[src/rtl/axis_1553_pkg.sv]
// +----------------------------------------------------------------------------
// | Module  : axis_1553_pkg
// | Brief   : Shared constants and types for the MIL-STD-1553 AXIS receive decoder.
// | Revision: 1.0 - initial release
// +----------------------------------------------------------------------------
`default_nettype none

package axis_1553_pkg;

    localparam logic [1:0] SYNC_CMD  = 2'b01;
    localparam logic [1:0] SYNC_DATA = 2'b10;

    localparam int TUSER_SYNC_HI = 7;
    localparam int TUSER_SYNC_LO = 6;
    localparam int TUSER_OVERRUN = 2;
    localparam int TUSER_PERR    = 1;

    localparam int BITS_PER_WORD     = 16;
    localparam int SAMPLES_PER_FRAME = 40;

    localparam int c_SYNC_SAMPLES = 6;
    localparam int c_DATA_SAMPLES = SAMPLES_PER_FRAME - c_SYNC_SAMPLES;

    // Sync is three half-bits at one level then three at the other.
    localparam logic [5:0] c_SYNC_PAT_CMD  = 6'b111000;
    localparam logic [5:0] c_SYNC_PAT_DATA = 6'b000111;

    localparam logic [0:0] c_ST_HUNT = 1'b0;
    localparam logic [0:0] c_ST_DATA = 1'b1;

    typedef enum logic [0:0] {
        ST_HUNT = c_ST_HUNT,
        ST_DATA = c_ST_DATA
    } state_t;

    // Odd parity over data plus parity bit: the XOR of all 17 bits must be 1.
    function automatic logic parity_error(input logic [BITS_PER_WORD:0] word);
        return ~(^word);
    endfunction

endpackage

`default_nettype wire

[src/rtl/axis_1553_sampler.sv]
// +----------------------------------------------------------------------------
// | Module  : axis_1553_sampler
// | Brief   : Synchronises the bus pair and strobes one sample per half-bit,
// |           re-centred on every transition of the positive line.
// | Revision: 1.0 - initial release
// +----------------------------------------------------------------------------
`default_nettype none

module axis_1553_sampler #(
    parameter int CLOCK_SPEED = 100000000,
    parameter int SAMPLE_RATE = 2000000
) (
    input  logic       aclk,
    input  logic       arstn,
    input  logic [1:0] i_diff,
    output logic       o_sample_stb,
    output logic [1:0] o_sample_diff
);

    localparam int c_DIV   = CLOCK_SPEED / SAMPLE_RATE;
    localparam int c_CNT_W = $clog2(c_DIV + 1);

    localparam logic [c_CNT_W-1:0] c_RELOAD = c_CNT_W'(c_DIV / 2);
    localparam logic [c_CNT_W-1:0] c_PERIOD = c_CNT_W'(c_DIV - 1);

    if (SAMPLE_RATE != 2000000) begin : g_bad_rate
        $error("axis_1553_sampler: SAMPLE_RATE must be 2000000");
    end

    if ((CLOCK_SPEED % SAMPLE_RATE) != 0 || c_DIV < 4) begin : g_bad_div
        $error("axis_1553_sampler: CLOCK_SPEED must be an integer multiple (>=4) of SAMPLE_RATE");
    end

    logic [1:0]         r_meta;
    logic [1:0]         r_sync;
    logic               r_prev_p;
    logic [c_CNT_W-1:0] r_cnt;
    logic               r_stb;
    logic [1:0]         r_sample;
    logic               w_edge;

    assign w_edge = r_sync[1] ^ r_prev_p;

    always_ff @(posedge aclk or negedge arstn) begin
        if (!arstn) begin
            r_meta   <= 2'b00;
            r_sync   <= 2'b00;
            r_prev_p <= 1'b0;
            r_cnt    <= '0;
            r_stb    <= 1'b0;
            r_sample <= 2'b00;
        end else begin
            r_meta   <= i_diff;
            r_sync   <= r_meta;
            r_prev_p <= r_sync[1];
            r_stb    <= 1'b0;
            if (w_edge) begin
                r_cnt <= c_RELOAD;
            end else if (r_cnt == '0) begin
                r_cnt    <= c_PERIOD;
                r_stb    <= 1'b1;
                r_sample <= r_sync;
            end else begin
                r_cnt <= r_cnt - c_CNT_W'(1);
            end
        end
    end

    assign o_sample_stb  = r_stb;
    assign o_sample_diff = r_sample;

endmodule

`default_nettype wire

[src/rtl/axis_1553_decoder.sv]
// +----------------------------------------------------------------------------
// | Module  : axis_1553_decoder
// | Brief   : MIL-STD-1553 Manchester-II receive decoder with AXI-Stream output.
// |           Option macro AXIS_1553_DECODER_PARITY_DROP_EN: drop words with
// |           parity errors instead of flagging them in tuser.
// | Revision: 1.0 - initial release
// +----------------------------------------------------------------------------
`default_nettype none

module axis_1553_decoder
    import axis_1553_pkg::*;
#(
    parameter int CLOCK_SPEED = 100000000,
    parameter int SAMPLE_RATE = 2000000
) (
    input  logic        aclk,
    input  logic        arstn,
    input  logic [1:0]  diff,
    output logic [15:0] m_axis_tdata,
    output logic        m_axis_tvalid,
    output logic [7:0]  m_axis_tuser,
    input  logic        m_axis_tready
);

    logic       w_stb;
    logic [1:0] w_samp;
    logic       w_bit;
    logic       w_ok;

    axis_1553_sampler #(
        .CLOCK_SPEED (CLOCK_SPEED),
        .SAMPLE_RATE (SAMPLE_RATE)
    ) u_sampler (
        .aclk          (aclk),
        .arstn         (arstn),
        .i_diff        (diff),
        .o_sample_stb  (w_stb),
        .o_sample_diff (w_samp)
    );

    assign w_bit = w_samp[1];
    assign w_ok  = w_samp[1] ^ w_samp[0];

    state_t                 r_state,     w_state_nxt;
    logic [5:0]             r_win,       w_win_nxt;
    logic [2:0]             r_win_cnt,   w_win_cnt_nxt;
    logic [1:0]             r_sync_type, w_sync_nxt;
    logic [5:0]             r_idx,       w_idx_nxt;
    logic                   r_first,     w_first_nxt;
    logic [BITS_PER_WORD:0] r_shift,     w_shift_nxt;
    logic                   w_word_done;

    logic [5:0]             w_win_shift;
    logic [BITS_PER_WORD:0] w_pair_shift;

    assign w_win_shift  = {r_win[4:0], w_bit};
    assign w_pair_shift = {r_shift[BITS_PER_WORD-1:0], r_first};

    always_ff @(posedge aclk or negedge arstn) begin
        if (!arstn) begin
            r_state     <= ST_HUNT;
            r_win       <= '0;
            r_win_cnt   <= '0;
            r_sync_type <= 2'b00;
            r_idx       <= '0;
            r_first     <= 1'b0;
            r_shift     <= '0;
        end else begin
            r_state     <= w_state_nxt;
            r_win       <= w_win_nxt;
            r_win_cnt   <= w_win_cnt_nxt;
            r_sync_type <= w_sync_nxt;
            r_idx       <= w_idx_nxt;
            r_first     <= w_first_nxt;
            r_shift     <= w_shift_nxt;
        end
    end

    always_comb begin
        w_state_nxt   = r_state;
        w_win_nxt     = r_win;
        w_win_cnt_nxt = r_win_cnt;
        w_sync_nxt    = r_sync_type;
        w_idx_nxt     = r_idx;
        w_first_nxt   = r_first;
        w_shift_nxt   = r_shift;
        w_word_done   = 1'b0;

        case (r_state)
            ST_HUNT: begin
                if (w_stb) begin
                    if (!w_ok) begin
                        w_win_nxt     = '0;
                        w_win_cnt_nxt = '0;
                    end else begin
                        w_win_nxt = w_win_shift;
                        if (r_win_cnt < 3'd6) begin
                            w_win_cnt_nxt = r_win_cnt + 3'd1;
                        end
                        // A match needs six consecutive valid samples in the window.
                        if (r_win_cnt >= 3'd5) begin
                            if (w_win_shift == c_SYNC_PAT_CMD || w_win_shift == c_SYNC_PAT_DATA) begin
                                w_sync_nxt    = (w_win_shift == c_SYNC_PAT_CMD) ? SYNC_CMD : SYNC_DATA;
                                w_state_nxt   = ST_DATA;
                                w_idx_nxt     = '0;
                                w_shift_nxt   = '0;
                                w_win_nxt     = '0;
                                w_win_cnt_nxt = '0;
                            end
                        end
                    end
                end
            end
            ST_DATA: begin
                if (w_stb) begin
                    if (!w_ok) begin
                        w_state_nxt = ST_HUNT;
                    end else if (!r_idx[0]) begin
                        w_first_nxt = w_bit;
                        w_idx_nxt   = r_idx + 6'd1;
                    end else if (r_first == w_bit) begin
                        w_state_nxt = ST_HUNT;
                    end else begin
                        w_shift_nxt = w_pair_shift;
                        if (r_idx == 6'(c_DATA_SAMPLES - 1)) begin
                            w_word_done = 1'b1;
                            w_state_nxt = ST_HUNT;
                        end else begin
                            w_idx_nxt = r_idx + 6'd1;
                        end
                    end
                end
            end
            default: begin
                w_state_nxt = ST_HUNT;
            end
        endcase
    end

    logic [BITS_PER_WORD-1:0] r_tdata;
    logic                     r_tvalid;
    logic [7:0]               r_tuser;
    logic [7:0]               w_tuser;
    logic                     w_perr;
    logic                     w_perr_flag;
    logic                     w_deliver;

    assign w_perr = parity_error(w_pair_shift);

`ifdef AXIS_1553_DECODER_PARITY_DROP_EN
    assign w_deliver   = w_word_done && !w_perr;
    assign w_perr_flag = 1'b0;
`else
    assign w_deliver   = w_word_done;
    assign w_perr_flag = w_perr;
`endif

    always_comb begin
        w_tuser                              = '0;
        w_tuser[TUSER_SYNC_HI:TUSER_SYNC_LO] = r_sync_type;
        w_tuser[TUSER_OVERRUN]               = r_tvalid && !m_axis_tready;
        w_tuser[TUSER_PERR]                  = w_perr_flag;
    end

    always_ff @(posedge aclk or negedge arstn) begin
        if (!arstn) begin
            r_tdata  <= '0;
            r_tvalid <= 1'b0;
            r_tuser  <= '0;
        end else if (w_deliver) begin
            r_tdata  <= w_pair_shift[BITS_PER_WORD:1];
            r_tvalid <= 1'b1;
            r_tuser  <= w_tuser;
        end else if (r_tvalid && m_axis_tready) begin
            r_tvalid <= 1'b0;
        end
    end

    assign m_axis_tdata  = r_tdata;
    assign m_axis_tvalid = r_tvalid;
    assign m_axis_tuser  = r_tuser;

endmodule

`default_nettype wire

[config.mk]
export PLATFORM = ihp-sg13g2
export DESIGN_NAME = axis_1553_decoder
export DESIGN_NICKNAME = d
export VERILOG_FILES = /design/src/rtl/axis_1553_pkg.sv /design/src/rtl/axis_1553_sampler.sv /design/src/rtl/axis_1553_decoder.sv
export SDC_FILE = /design/constraint.sdc
export NUM_CORES = 1
export LEC_CHECK = 0
export CAP_MARGIN = 40
export CORE_UTILIZATION = 55
export CTS_BUF_LIST = sg13g2_buf_4
export DETAILED_ROUTE_END_ITERATION = 12
export DONT_BUFFER_PORTS = 1
export HOLD_SLACK_MARGIN = 0.15
export PLACE_DENSITY = 0.79
export SETUP_SLACK_MARGIN = 0.02
export SLEW_MARGIN = 5
export SYNTH_ARGS = -nofsm -noshare
export SYNTH_HDL_FRONTEND = slang
export SYNTH_SLANG_ARGS = --single-unit
export TNS_END_PERCENT = 100
[constraint.sdc]
create_clock -name aclk -period 3.1 [get_ports aclk]
set_input_delay 0 -clock aclk [delete_from_list [all_inputs] [get_ports aclk]]
set_output_delay 0 -clock aclk [all_outputs]
set_load 0.005 [all_outputs]
==> results of run 1 <==
sequential cells by signal, summed over array words and instances (netlist names):
signal,flops
m_axis_tdata,16
r_shift,16
r_idx,6
u_sampler.r_cnt,6
r_win,5
m_axis_tuser,4
r_win_cnt,3
r_sync_type,2
u_sampler.o_sample_diff,2
u_sampler.r_meta,2
u_sampler.r_sync,2
m_axis_tvalid,1
r_first,1
r_state,1
u_sampler.o_sample_stb,1
u_sampler.r_prev_p,1
cells by family after synthesis:
family / Yosys count / share of synthesized area (%)
AO/OA/AOI/OAI: 58 / 11.0
XOR/XNOR: 25 / 6.46
buffers and inverters: 24 / 3.42
flip-flops: 69 / 60.1
multiplexers: 21 / 6.78
other: 1 / 0.129
AND/OR/NAND/NOR: 76 / 12.1
per-layer routing:
layer / part of all wire, % / GRT usage [%] / routed length, um / vias up
Metal3: 44 / 9.65 / 3570 / 21
Metal2: 55 / 15.7 / 4400 / 911
Metal5: 0 / 0 / 0 / -
Metal4: 0.86 / 0 / 69 / 0
Metal1: - / - / - / 1067
area by class of cell:
class                      count  area (um^2)
clock inverter                11         59.9
fill                         482         3840
clock buffer                  17          247
sequential                    69         3380
multi-input combinational    180         2040
tie                            4         29.0
timing repair buffer          25          236
inverter                      14         76.2
placed cells by master (no fill, tap or decap), types with 6 or more instances in the layout:
| master | instances |
|---|---|
| nand2_1 | 12 |
| inv_1 | 25 |
| and2_1 | 18 |
| xor2_1 | 6 |
| mux2_1 | 21 |
| a21oi_1 | 15 |
| a22oi_1 | 6 |
| xnor2_1 | 19 |
| a21o_1 | 19 |
| dlygate4sd3_1 | 6 |
| dfrbpq_1 | 69 |
| o21ai_1 | 16 |
| buf_1 | 19 |
| buf_4 | 17 |
| nor2_1 | 15 |
critical path: cells and delay by family (launching register included):
| family | cells | cell delay, ns |
|---|---|---|
| AND/OR/NAND/NOR | 3 | 0.59 |
| buffers and inverters | 2 | 0.41 |
| multiplexers | 1 | 0.22 |
| flip-flops | 1 | 0.25 |
Yosys cell counts:
cell type	count	area, um^2
nand2_1	12	87.1
nor2b_1	5	45.4
nand3_1	4	36.3
o21ai_1	16	145
nor3_2	2	32.7
a21oi_2	1	14.5
tielo	1	7.26
xnor2_1	19	276
a21oi_1	15	136
a21o_1	19	241
a22oi_1	6	65.1
and2_1	18	163
xor2_1	6	87.1
or2_1	2	18.1
buf_8	2	47.2
nor3_1	4	36.3
buf_2	2	18.1
mux2_1	21	381
nor2_1	15	109
inv_1	14	76.2
nand2b_1	4	36.3
nor4_1	2	21.8
or3_1	4	50.8
buf_4	1	14.5
nand4_1	3	32.7
nand2_2	1	10.9
buf_1	5	36.3
a221oi_1	1	14.5
dfrbpq_1	69	3380
power by group through the flow:
stage / Combinational [mW] / Clock, mW / Sequential, mW
final: 0.0409 / 0.416 / 1.23
after detailed placement: 0.0217 / 0 / 1.24
after global placement: 0.0212 / 0 / 1.24
after floorplan: 0.0199 / 0 / 1.24
after global routing: 0.0463 / 0.463 / 1.23
after CTS: 0.0371 / 0.427 / 1.23
final timing paths:
| kind | startpoint | to | cells after the start |
|---|---|---|---|
| setup / recovery | r_idx[0] | m_axis_tuser[7] | 6 |
| max in group asynchronous | arstn | m_axis_tdata[14] | 4 |
| hold / removal | u_sampler.r_meta[0] | u_sampler.r_sync[0] | 0 |
| hold reg to reg | u_sampler.r_meta[0] | u_sampler.r_sync[0] | 0 |
| setup reg to reg | r_idx[0] | m_axis_tuser[7] | 6 |
| min in group asynchronous | arstn | u_sampler.r_cnt[4] | 2 |
per-stage QoR:
stage               utilization, %  total power, mW  instances
detailed placement            56.4             1.26        275
floorplan                        -             1.26        277
global placement              56.4             1.26        275
finish                        61.3             1.68        320
CTS                           60.5             1.69        309
global route                  61.3             1.74        320
==> results.json, run 1 <==
{
  "arrival_ns": 1.75,
  "cts_tree": "built",
  "clock_skew_ns": 0.00544,
  "crit_type": "flip-flop to flip-flop",
  "r2r_slack_ns": 1.52,
  "min_period_over_period_pct": 51.1,
  "start_kind": "flip-flop",
  "ys_seq_elements": 69,
  "cp_data_required_time_ns": 3.27,
  "cts-resized-gates": 0,
  "grt_pass1_vias": 2016,
  "numPortBuffers": 0,
  "antenna_left": 0,
  "area_delta_synth_final_pct": 7.97,
  "cts_buffer_depth": 2,
  "yosysWarnings": 1,
  "finalMaxSlewViolations": 0,
  "dp_hpwl_um": 5350,
  "swShare_pct": 14.2,
  "dp_slack_ns": 1.54,
  "htreeDepth": 4,
  "coreArea_mm2": 0.00991,
  "cts.clk_slew.worst_paths_ns": 0.04,
  "run_status": "finished, violations left",
  "cellLeakagePower_nw": 273,
  "dieArea_mm2": 0.0185,
  "hold_violations": 0,
  "syn_avg_cell_area_um2": 20.5,
  "path_max_fanout": 8,
  "track_usage_pct": 6.16,
  "viasPerCell": 6.25,
  "gr-total-overflow": 0,
  "power.share.clock_pct": 24.7,
  "grt_setup_unrepaired": "no",
  "p_int_mw": 1.44,
  "nets": 316,
  "violations": "max-fanout violations",
  "synthCells": 274,
  "first_iter_violations": 99,
  "cts.sinks": 69,
  "route.detailed.drc": 0,
  "grt_pass1_wl_um": 12500,
  "clk_latency_ns": 0.28,
  "worst_slack_ns": 1.52,
  "ios": 30,
  "hp-class": "flip-flop to flip-flop",
  "synth_seq_area_share_pct": 60.1,
  "fp.dieH_um": 136,
  "synth.distinct_cells": 29,
  "pwr_density_cell_mw_per_mm2": 277,
  "design_area_mm2": 0.00607,
  "seq_power_share_pct": 72.9,
  "cts_made_buffers": 17,
  "finalSetupViolCount": 0,
  "fmax_mhz": 632,
  "vias": 1999,
  "fin_crit_ns": 1.58,
  "place_area_mm2": 0.00558,
  "crit_chain": "nand2b_1, nor4_1, inv_1, nor3_2, buf_1, mux2_1",
  "holdWs_ns": 0.199,
  "well_tap_count": 0,
  "wirelength_um": 8050,
  "max_slew.worst_pin.slew_ns": 0.319,
  "drive_gt1_share_pct": 6.56,
  "setup_tns_ns": 0,
  "cts-hold-fix-buffers": 6,
  "maxSlewHeadroom_pct": 87.3,
  "critPathSlowestCell": "nor3_2",
  "p_switching_uw": 239,
  "gp_congestion": 0.458,
  "antenna_found_initial": 0,
  "endpoint_kind": "flip-flop",
  "cts-root-buf": "buf_4",
  "fp.dieW_um": 136,
  "max_stage_delay_ns": 0.30,
  "dr.pass1.iters": 4,
  "rows": 26,
  "drv_cap": 0,
  "grt_max_degree": 70,
  "cts_setup_buffers": 0,
  "drv_fanout": 1,
  "wl_per_cell_um": 25.1,
  "synthesis.area_mm2": 0.00562,
  "p_comb_share_pct": 2.4,
  "vdd.ir_drop.worst_mv": 2.73,
  "initial_core_util_pct": 56.7,
  "antennaDiodeCount": 0
}
No activity file was read; power rests on OpenSTA's default activity.
==> run 2: changes to the inputs <==
ABC_AREA = 1   (was unset)
PLACE_DENSITY = 0.82   (was 0.79)
clock period = 1.37 ns   (was 3.1 ns; I/O delays follow)
==> run 2 against run 1 <==
Effect of this change:
- the flow still finishes with violations (max-fanout violations)
- sequential power is 130% higher
- clock skew is 0.00069 ns higher
- non-clock buffer count is 4 higher
- routed wire length is 3.7% higher
- critical endpoint is now m_axis_tdata[13]
- largest cell class unchanged
- highest routed layer unchanged
==> results.json, run 2 <==
{
  "run_status": "finished, violations left",
  "violations": "max-fanout violations",
  "drv_cap": 0,
  "crit_type": "flip-flop to flip-flop",
  "antennaDiodeCount": 0,
  "wirelength_metal2_um": 4880,
  "fp.dieW_um": 139,
  "crit_chain": "inv_1, nand3_1, nor3_2, nand3_1, buf_2, buf_1, o21ai_1",
  "yosys.area.top_type": "dfrbpq_1",
  "path_max_fanout": 8,
  "synth_commonest_cells": "nand2_1, dfrbpq_1, o21ai_1",
  "max_slew.worst_pin.slew_ns": 0.210,
  "finalSetupViolCount": 0,
  "yosysMostFrequentCell": "nand2_1",
  "final_common_cell": "nand2_1",
  "worst_path_most_repeated_cell": "nand3_1",
  "dr.pass1.iters": 4,
  "gr-total-overflow": 0,
  "pwr_density_cell_mw_per_mm2": 586,
  "gp_congestion": 0.451,
  "antenna_found_initial": 0,
  "synth_top_area_share_pct": 56.9,
  "clk_latency_ns": 0.28,
  "worst_slack_ns": 0.120,
  "rows": 27,
  "synth.distinct_cells": 26,
  "min_period_over_period_pct": 91.2,
  "cp_data_required_time_ns": 1.51,
  "synth_area_leaders": "dfrbpq_1, nand2_1, o21ai_1, inv_1, nand2b_2",
  "hold_depth": 0,
  "wl_metal3_um": 3240,
  "cts.sinks": 69,
  "drive_gt1_share_pct": 14.6,
  "wl_per_cell_um": 20.6,
  "route.detailed.drc": 0,
  "vdd.ir_drop.worst_mv": 11.0,
  "hold_violations": 0,
  "cts_tree": "built",
  "ios": 30,
  "fin_crit_ns": 1.25,
  "grt_setup_unrepaired": "no",
  "initial_core_util_pct": 56.4,
  "fmax_mhz": 800,
  "numPortBuffers": 0,
  "dp_slack_ns": 0.0479,
  "vias": 2311,
  "wirelength_um": 8340,
  "viasPerCell": 5.71,
  "place_area_mm2": 0.00596,
  "cts_buffer_depth": 2,
  "path_buf_inv": 3,
  "cellLeakagePower_nw": 285,
  "synth-main-ff-cell": "dfrbpq_1",
  "yosysWarnings": 1,
  "drv_fanout": 2,
  "dr.max_layer_used": "Metal4",
  "cp_top_family": "simple AND/OR/NAND/NOR gates",
  "fp.dieH_um": 139,
  "finalMaxSlewViolations": 0,
  "area_delta_synth_final_pct": 9.41,
  "synthCells": 358,
  "layout_common_cells": "nand2_1, dfrbpq_1, inv_1",
  "total_power_mw": 3.81,
  "ys_seq_elements": 69,
  "synthesis.area_mm2": 0.00594,
  "hp-class": "flip-flop to flip-flop",
  "design_area_mm2": 0.00650,
  "antenna_left": 0,
  "maxSlewHeadroom_pct": 91.6,
  "grt_pass1_vias": 2319,
  "htreeDepth": 4,
  "arrival_ns": 1.39,
  "nets": 401,
  "coreArea_mm2": 0.0105,
  "endpoint_kind": "flip-flop",
  "critPathSlowestCell": "dfrbpq_1",
  "fillers": 532,
  "setup_tns_ns": 0,
  "max_stage_delay_ns": 0.20,
  "r2r_cells": 7,
  "grt_max_degree": 70,
  "crit_cells": 7,
  "synth_seq_area_share_pct": 56.9,
  "syn_avg_cell_area_um2": 16.6,
  "routed-wl-metal4_um": 216,
  "first_iter_violations": 188,
  "track_usage_pct": 6.27,
  "dp_hpwl_um": 5890,
  "well_tap_count": 0,
  "cts-root-buf": "buf_4",
  "clock_skew_ns": 0.00613,
  "holdWs_ns": 0.194,
  "cts.clk_slew.worst_paths_ns": 0.04,
  "dieArea_mm2": 0.0193,
  "start_kind": "flip-flop",
  "grt_pass1_wl_um": 13800,
  "cts_made_buffers": 17
}
## run 2: final timing paths
kind	startpoint	endpoint	slack [ns]
min in group asynchronous	arstn	r_win[0]	0.42
hold reg to reg	u_sampler.r_meta[1]	u_sampler.r_sync[1]	0.19
hold / removal	u_sampler.r_meta[1]	u_sampler.r_sync[1]	0.19
setup reg to reg	r_idx[1]	m_axis_tdata[13]	0.12
setup / recovery	r_idx[1]	m_axis_tdata[13]	0.12
max in group asynchronous	arstn	r_shift[11]	0.91
## run 2: final cells by class
type / instances / area [um^2] / area share, %
clock buffers: 17 / 247 / 3.80
flip-flops and latches: 69 / 3380 / 52.1
multi-input cells: 230 / 2160 / 33.2
clock inverters: 11 / 59.9 / 0.922
tie cells: 4 / 29.0 / 0.447
inverters: 45 / 259 / 3.99
repair buffers: 29 / 359 / 5.53
## run 2: repair_timing
action,in CTS,in global routing
gates resized for setup,0,6
hold buffers,5,2
setup buffers,0,4
setup endpoints to repair,0,22
hold endpoints to repair,73,69
## run 2: per-layer routing
metal,up-vias,track usage [%]
Metal4,0,0.0242
Metal5,-,0
Metal2,1002,16.8
Metal3,43,9.19
Metal1,1266,-
## run 2: worst reg2reg max path: cells and delay by family, from the launching register on
| family | cells | stage delay [ns] |
|---|---|---|
| compound gates | 1 | 0.13 |
| buf+inv | 3 | 0.38 |
| flops | 1 | 0.20 |
| simple gates | 3 | 0.41 |
## run 2: per-stage QoR
stage / instances / utilization (%)
after global routing: 405 / 61.7
after CTS: 399 / 60.3
final: 405 / 61.7
after global placement: 366 / 56.6
after detailed placement: 366 / 56.6
after floorplan: 361 / -
## run 2: logic make-up (layout without fill, tap and decap cells)
family | count (synthesis) | in the layout | share of synthesized area (%)
AND/OR/NAND/NOR | 152 | 152 | 22.2
XOR/XNOR | 19 | 19 | 4.65
other | 1 | 4 | 0.122
flip-flops | 69 | 69 | 56.9
multiplexers | 1 | 1 | 0.306
buffers and inverters | 58 | 102 | 6.88
AO/OA/AOI/OAI | 58 | 58 | 8.89
## run 2: power by group
part | internal [mW] | switching [mW]
combinational | 0.0410 | 0.0580
sequential | 2.75 | 0.0183
clock | 0.475 | 0.466
total | 3.27 | 0.542
==> run 3: changes to the inputs <==
PLACE_DENSITY = 0.79   (was 0.82)
clock period = 1.6 ns   (was 1.37 ns; I/O delays follow)
==> run 3 against run 2 <==
Effect of this change:
- the run still ends with max-fanout violations unresolved
- count of clock-buffer cells in the layout stayed put
- clock power is 15% lower
- highest routed layer unchanged
- die area stayed put
- via count is 2.1% lower
- non-clock buffer count is 8 lower
- routed wire length is 1.3% lower
- critical path depth is 3 higher
- combinational power is 17% lower
- design area is 2.1% lower
- critical endpoint is now r_shift[1]
- largest cell class unchanged
==> results.json, run 3 (synthesized netlist as in run 2, its figures left out) <==
{
  "run_status": "finished, violations left",
  "violations": "max-fanout violations",
  "path_max_fanout": 8,
  "route.detailed.drc": 0,
  "crit_type": "flip-flop to flip-flop",
  "cts.sinks": 69,
  "cp_data_required_time_ns": 1.75,
  "finalSetupViolCount": 0,
  "finalMaxSlewViolations": 0,
  "seq_power_share_pct": 72.8,
  "vdd.ir_drop.worst_mv": 3.35,
  "track_usage_pct": 6.21,
  "htreeDepth": 4,
  "start_kind": "flip-flop",
  "swShare_pct": 14.1,
  "coreArea_mm2": 0.0105,
  "fin_crit_ns": 1.39,
  "dp_hpwl_um": 5980,
  "grt_max_degree": 70,
  "wirelength_um": 8230,
  "clock_skew_ns": 0.00451,
  "viasPerCell": 5.70,
  "r2r_end": "r_shift[1]",
  "fp.dieW_um": 139,
  "wirelength_metal2_um": 4900,
  "min_from": "u_sampler.r_meta[0]",
  "antenna_left": 0,
  "endpoint_kind": "flip-flop",
  "dp_slack_ns": 0.226,
  "fin_cells": 397,
  "gr-total-overflow": 0,
  "r2r_cells": 10,
  "drv_fanout": 2,
  "wl_per_cell_um": 20.7,
  "r2r-start": "u_sampler.o_sample_diff[1]",
  "grt_pass1_wl_um": 13600,
  "hold_violations": 0,
  "seqCellArea_mm2": 0.00338,
  "multi_input_area_mm2": 0.00214,
  "p_int_mw": 2.79,
  "pwr_density_cell_mw_per_mm2": 511,
  "hold_depth": 0,
  "max_slew.worst_pin.slew_ns": 0.231,
  "p_switching_uw": 458,
  "cts_buffer_depth": 2,
  "dr.max_layer_used": "Metal4",
  "setup_tns_ns": 0,
  "utilization_pct": 60.4,
  "drv_cap": 0,
  "hp-class": "flip-flop to flip-flop",
  "grt_pass1_vias": 2280,
  "power.share.clock_pct": 24.7,
  "cts.clk_slew.worst_paths_ns": 0.04,
  "fillers": 544,
  "rows": 27,
  "holdWs_ns": 0.197,
  "cts_made_buffers": 17,
  "fmax_mhz": 721,
  "wl_metal3_um": 3210,
  "ios": 30,
  "cts_tree": "built",
  "antenna_found_initial": 0,
  "numPortBuffers": 0,
  "cellLeakagePower_nw": 290,
  "arrival_ns": 1.54,
  "r2r_slack_ns": 0.21,
  "dr.pass1.iters": 4,
  "cts-root-buf": "buf_4",
  "final_common_cell": "nand2_1",
  "layout_common_cells": "nand2_1, dfrbpq_1, inv_1",
  "cts_setup_buffers": 0,
  "dp.cells": 362,
  "p_comb_share_pct": 2.5,
  "antennaDiodeCount": 0,
  "first_iter_violations": 113,
  "fp.dieH_um": 139,
  "clk_latency_ns": 0.28,
  "min_period_over_period_pct": 86.7,
  "vias": 2263,
  "nets": 393,
  "min_to": "u_sampler.r_sync[0]",
  "initial_core_util_pct": 56.4,
  "dieArea_mm2": 0.0193,
  "gp_congestion": 0.458,
  "maxSlewHeadroom_pct": 90.8,
  "well_tap_count": 0,
  "worst_slack_ns": 0.213,
  "routed-wl-metal4_um": 126,
  "grt_setup_unrepaired": "no",
  "area_delta_synth_final_pct": 7.15,
  "drive_gt1_share_pct": 12.1
}
[run 3: changes by cell type in the layout (fill, tap and decap cells not counted), sizes merged]
| cell | change |
|---|---|
| buf | -8 |
[run 3: worst max-delay path by stage]
stage | from | endpoint | slack [ns] | depth (start not counted)
after CTS | u_sampler.o_sample_diff[1] | r_shift[1] | 0.21 | 10
after global routing | u_sampler.o_sample_diff[1] | r_shift[2] | 0.09 | 11
after floorplan | u_sampler.o_sample_diff[1] | r_shift[1] | 0.46 | 11
after global placement | r_win[2] | r_shift[1] | 0.29 | 11
final | u_sampler.o_sample_diff[1] | r_shift[1] | 0.21 | 10
after detailed placement | u_sampler.o_sample_diff[1] | r_shift[1] | 0.23 | 10
[run 3: worst max-delay path, cell delays in order (launching register included)]
cell      delay, ns
dfrbpq_1       0.23
nor2_2         0.07
nand4_1        0.21
nand2_2        0.08
nand2_2        0.06
nand2_2        0.04
nand2_2        0.07
nor2_2         0.13
buf_1          0.23
nand2b_2       0.07
o21ai_1        0.05
[run 3: power by group through the flow]
stage | clock network [mW] | logic, mW | registers, mW
after floorplan | 0 | 0.0411 | 2.39
final | 0.801 | 0.0817 | 2.37
after global routing | 0.897 | 0.0917 | 2.37
after CTS | 0.816 | 0.0550 | 2.37
after detailed placement | 0 | 0.0474 | 2.40
after global placement | 0 | 0.0455 | 2.39
[run 3: per-stage QoR]
| stage | instance area (um^2) | power, mW |
|---|---|---|
| CTS | 6300 | 3.24 |
| floorplan | 5960 | 2.44 |
| finish | 6360 | 3.25 |
| detailed placement | 5910 | 2.44 |
| global placement | 5910 | 2.44 |
| global route | 6360 | 3.36 |
[run 3: final cells by class]
cell class	count	share of cell area, %
timing repair buffer	21	3.85
clock buffer	17	3.88
sequential	69	53.1
inverter	45	4.08
tie	4	0.456
clock inverter	11	0.941
multi-input combinational	230	33.7
[run 3: repair_timing]
| item | 4_1_cts | 5_1_grt |
|---|---|---|
| gates resized for setup | 0 | 0 |
| hold buffers | 5 | 2 |
| endpoints found under the hold margin | 73 | 69 |
[run 3: layer usage]
metal   vias up  track usage (%)
Metal5        -                0
Metal4        0                0
Metal3       25             8.88
Metal2      987             17.0
Metal1     1251                -
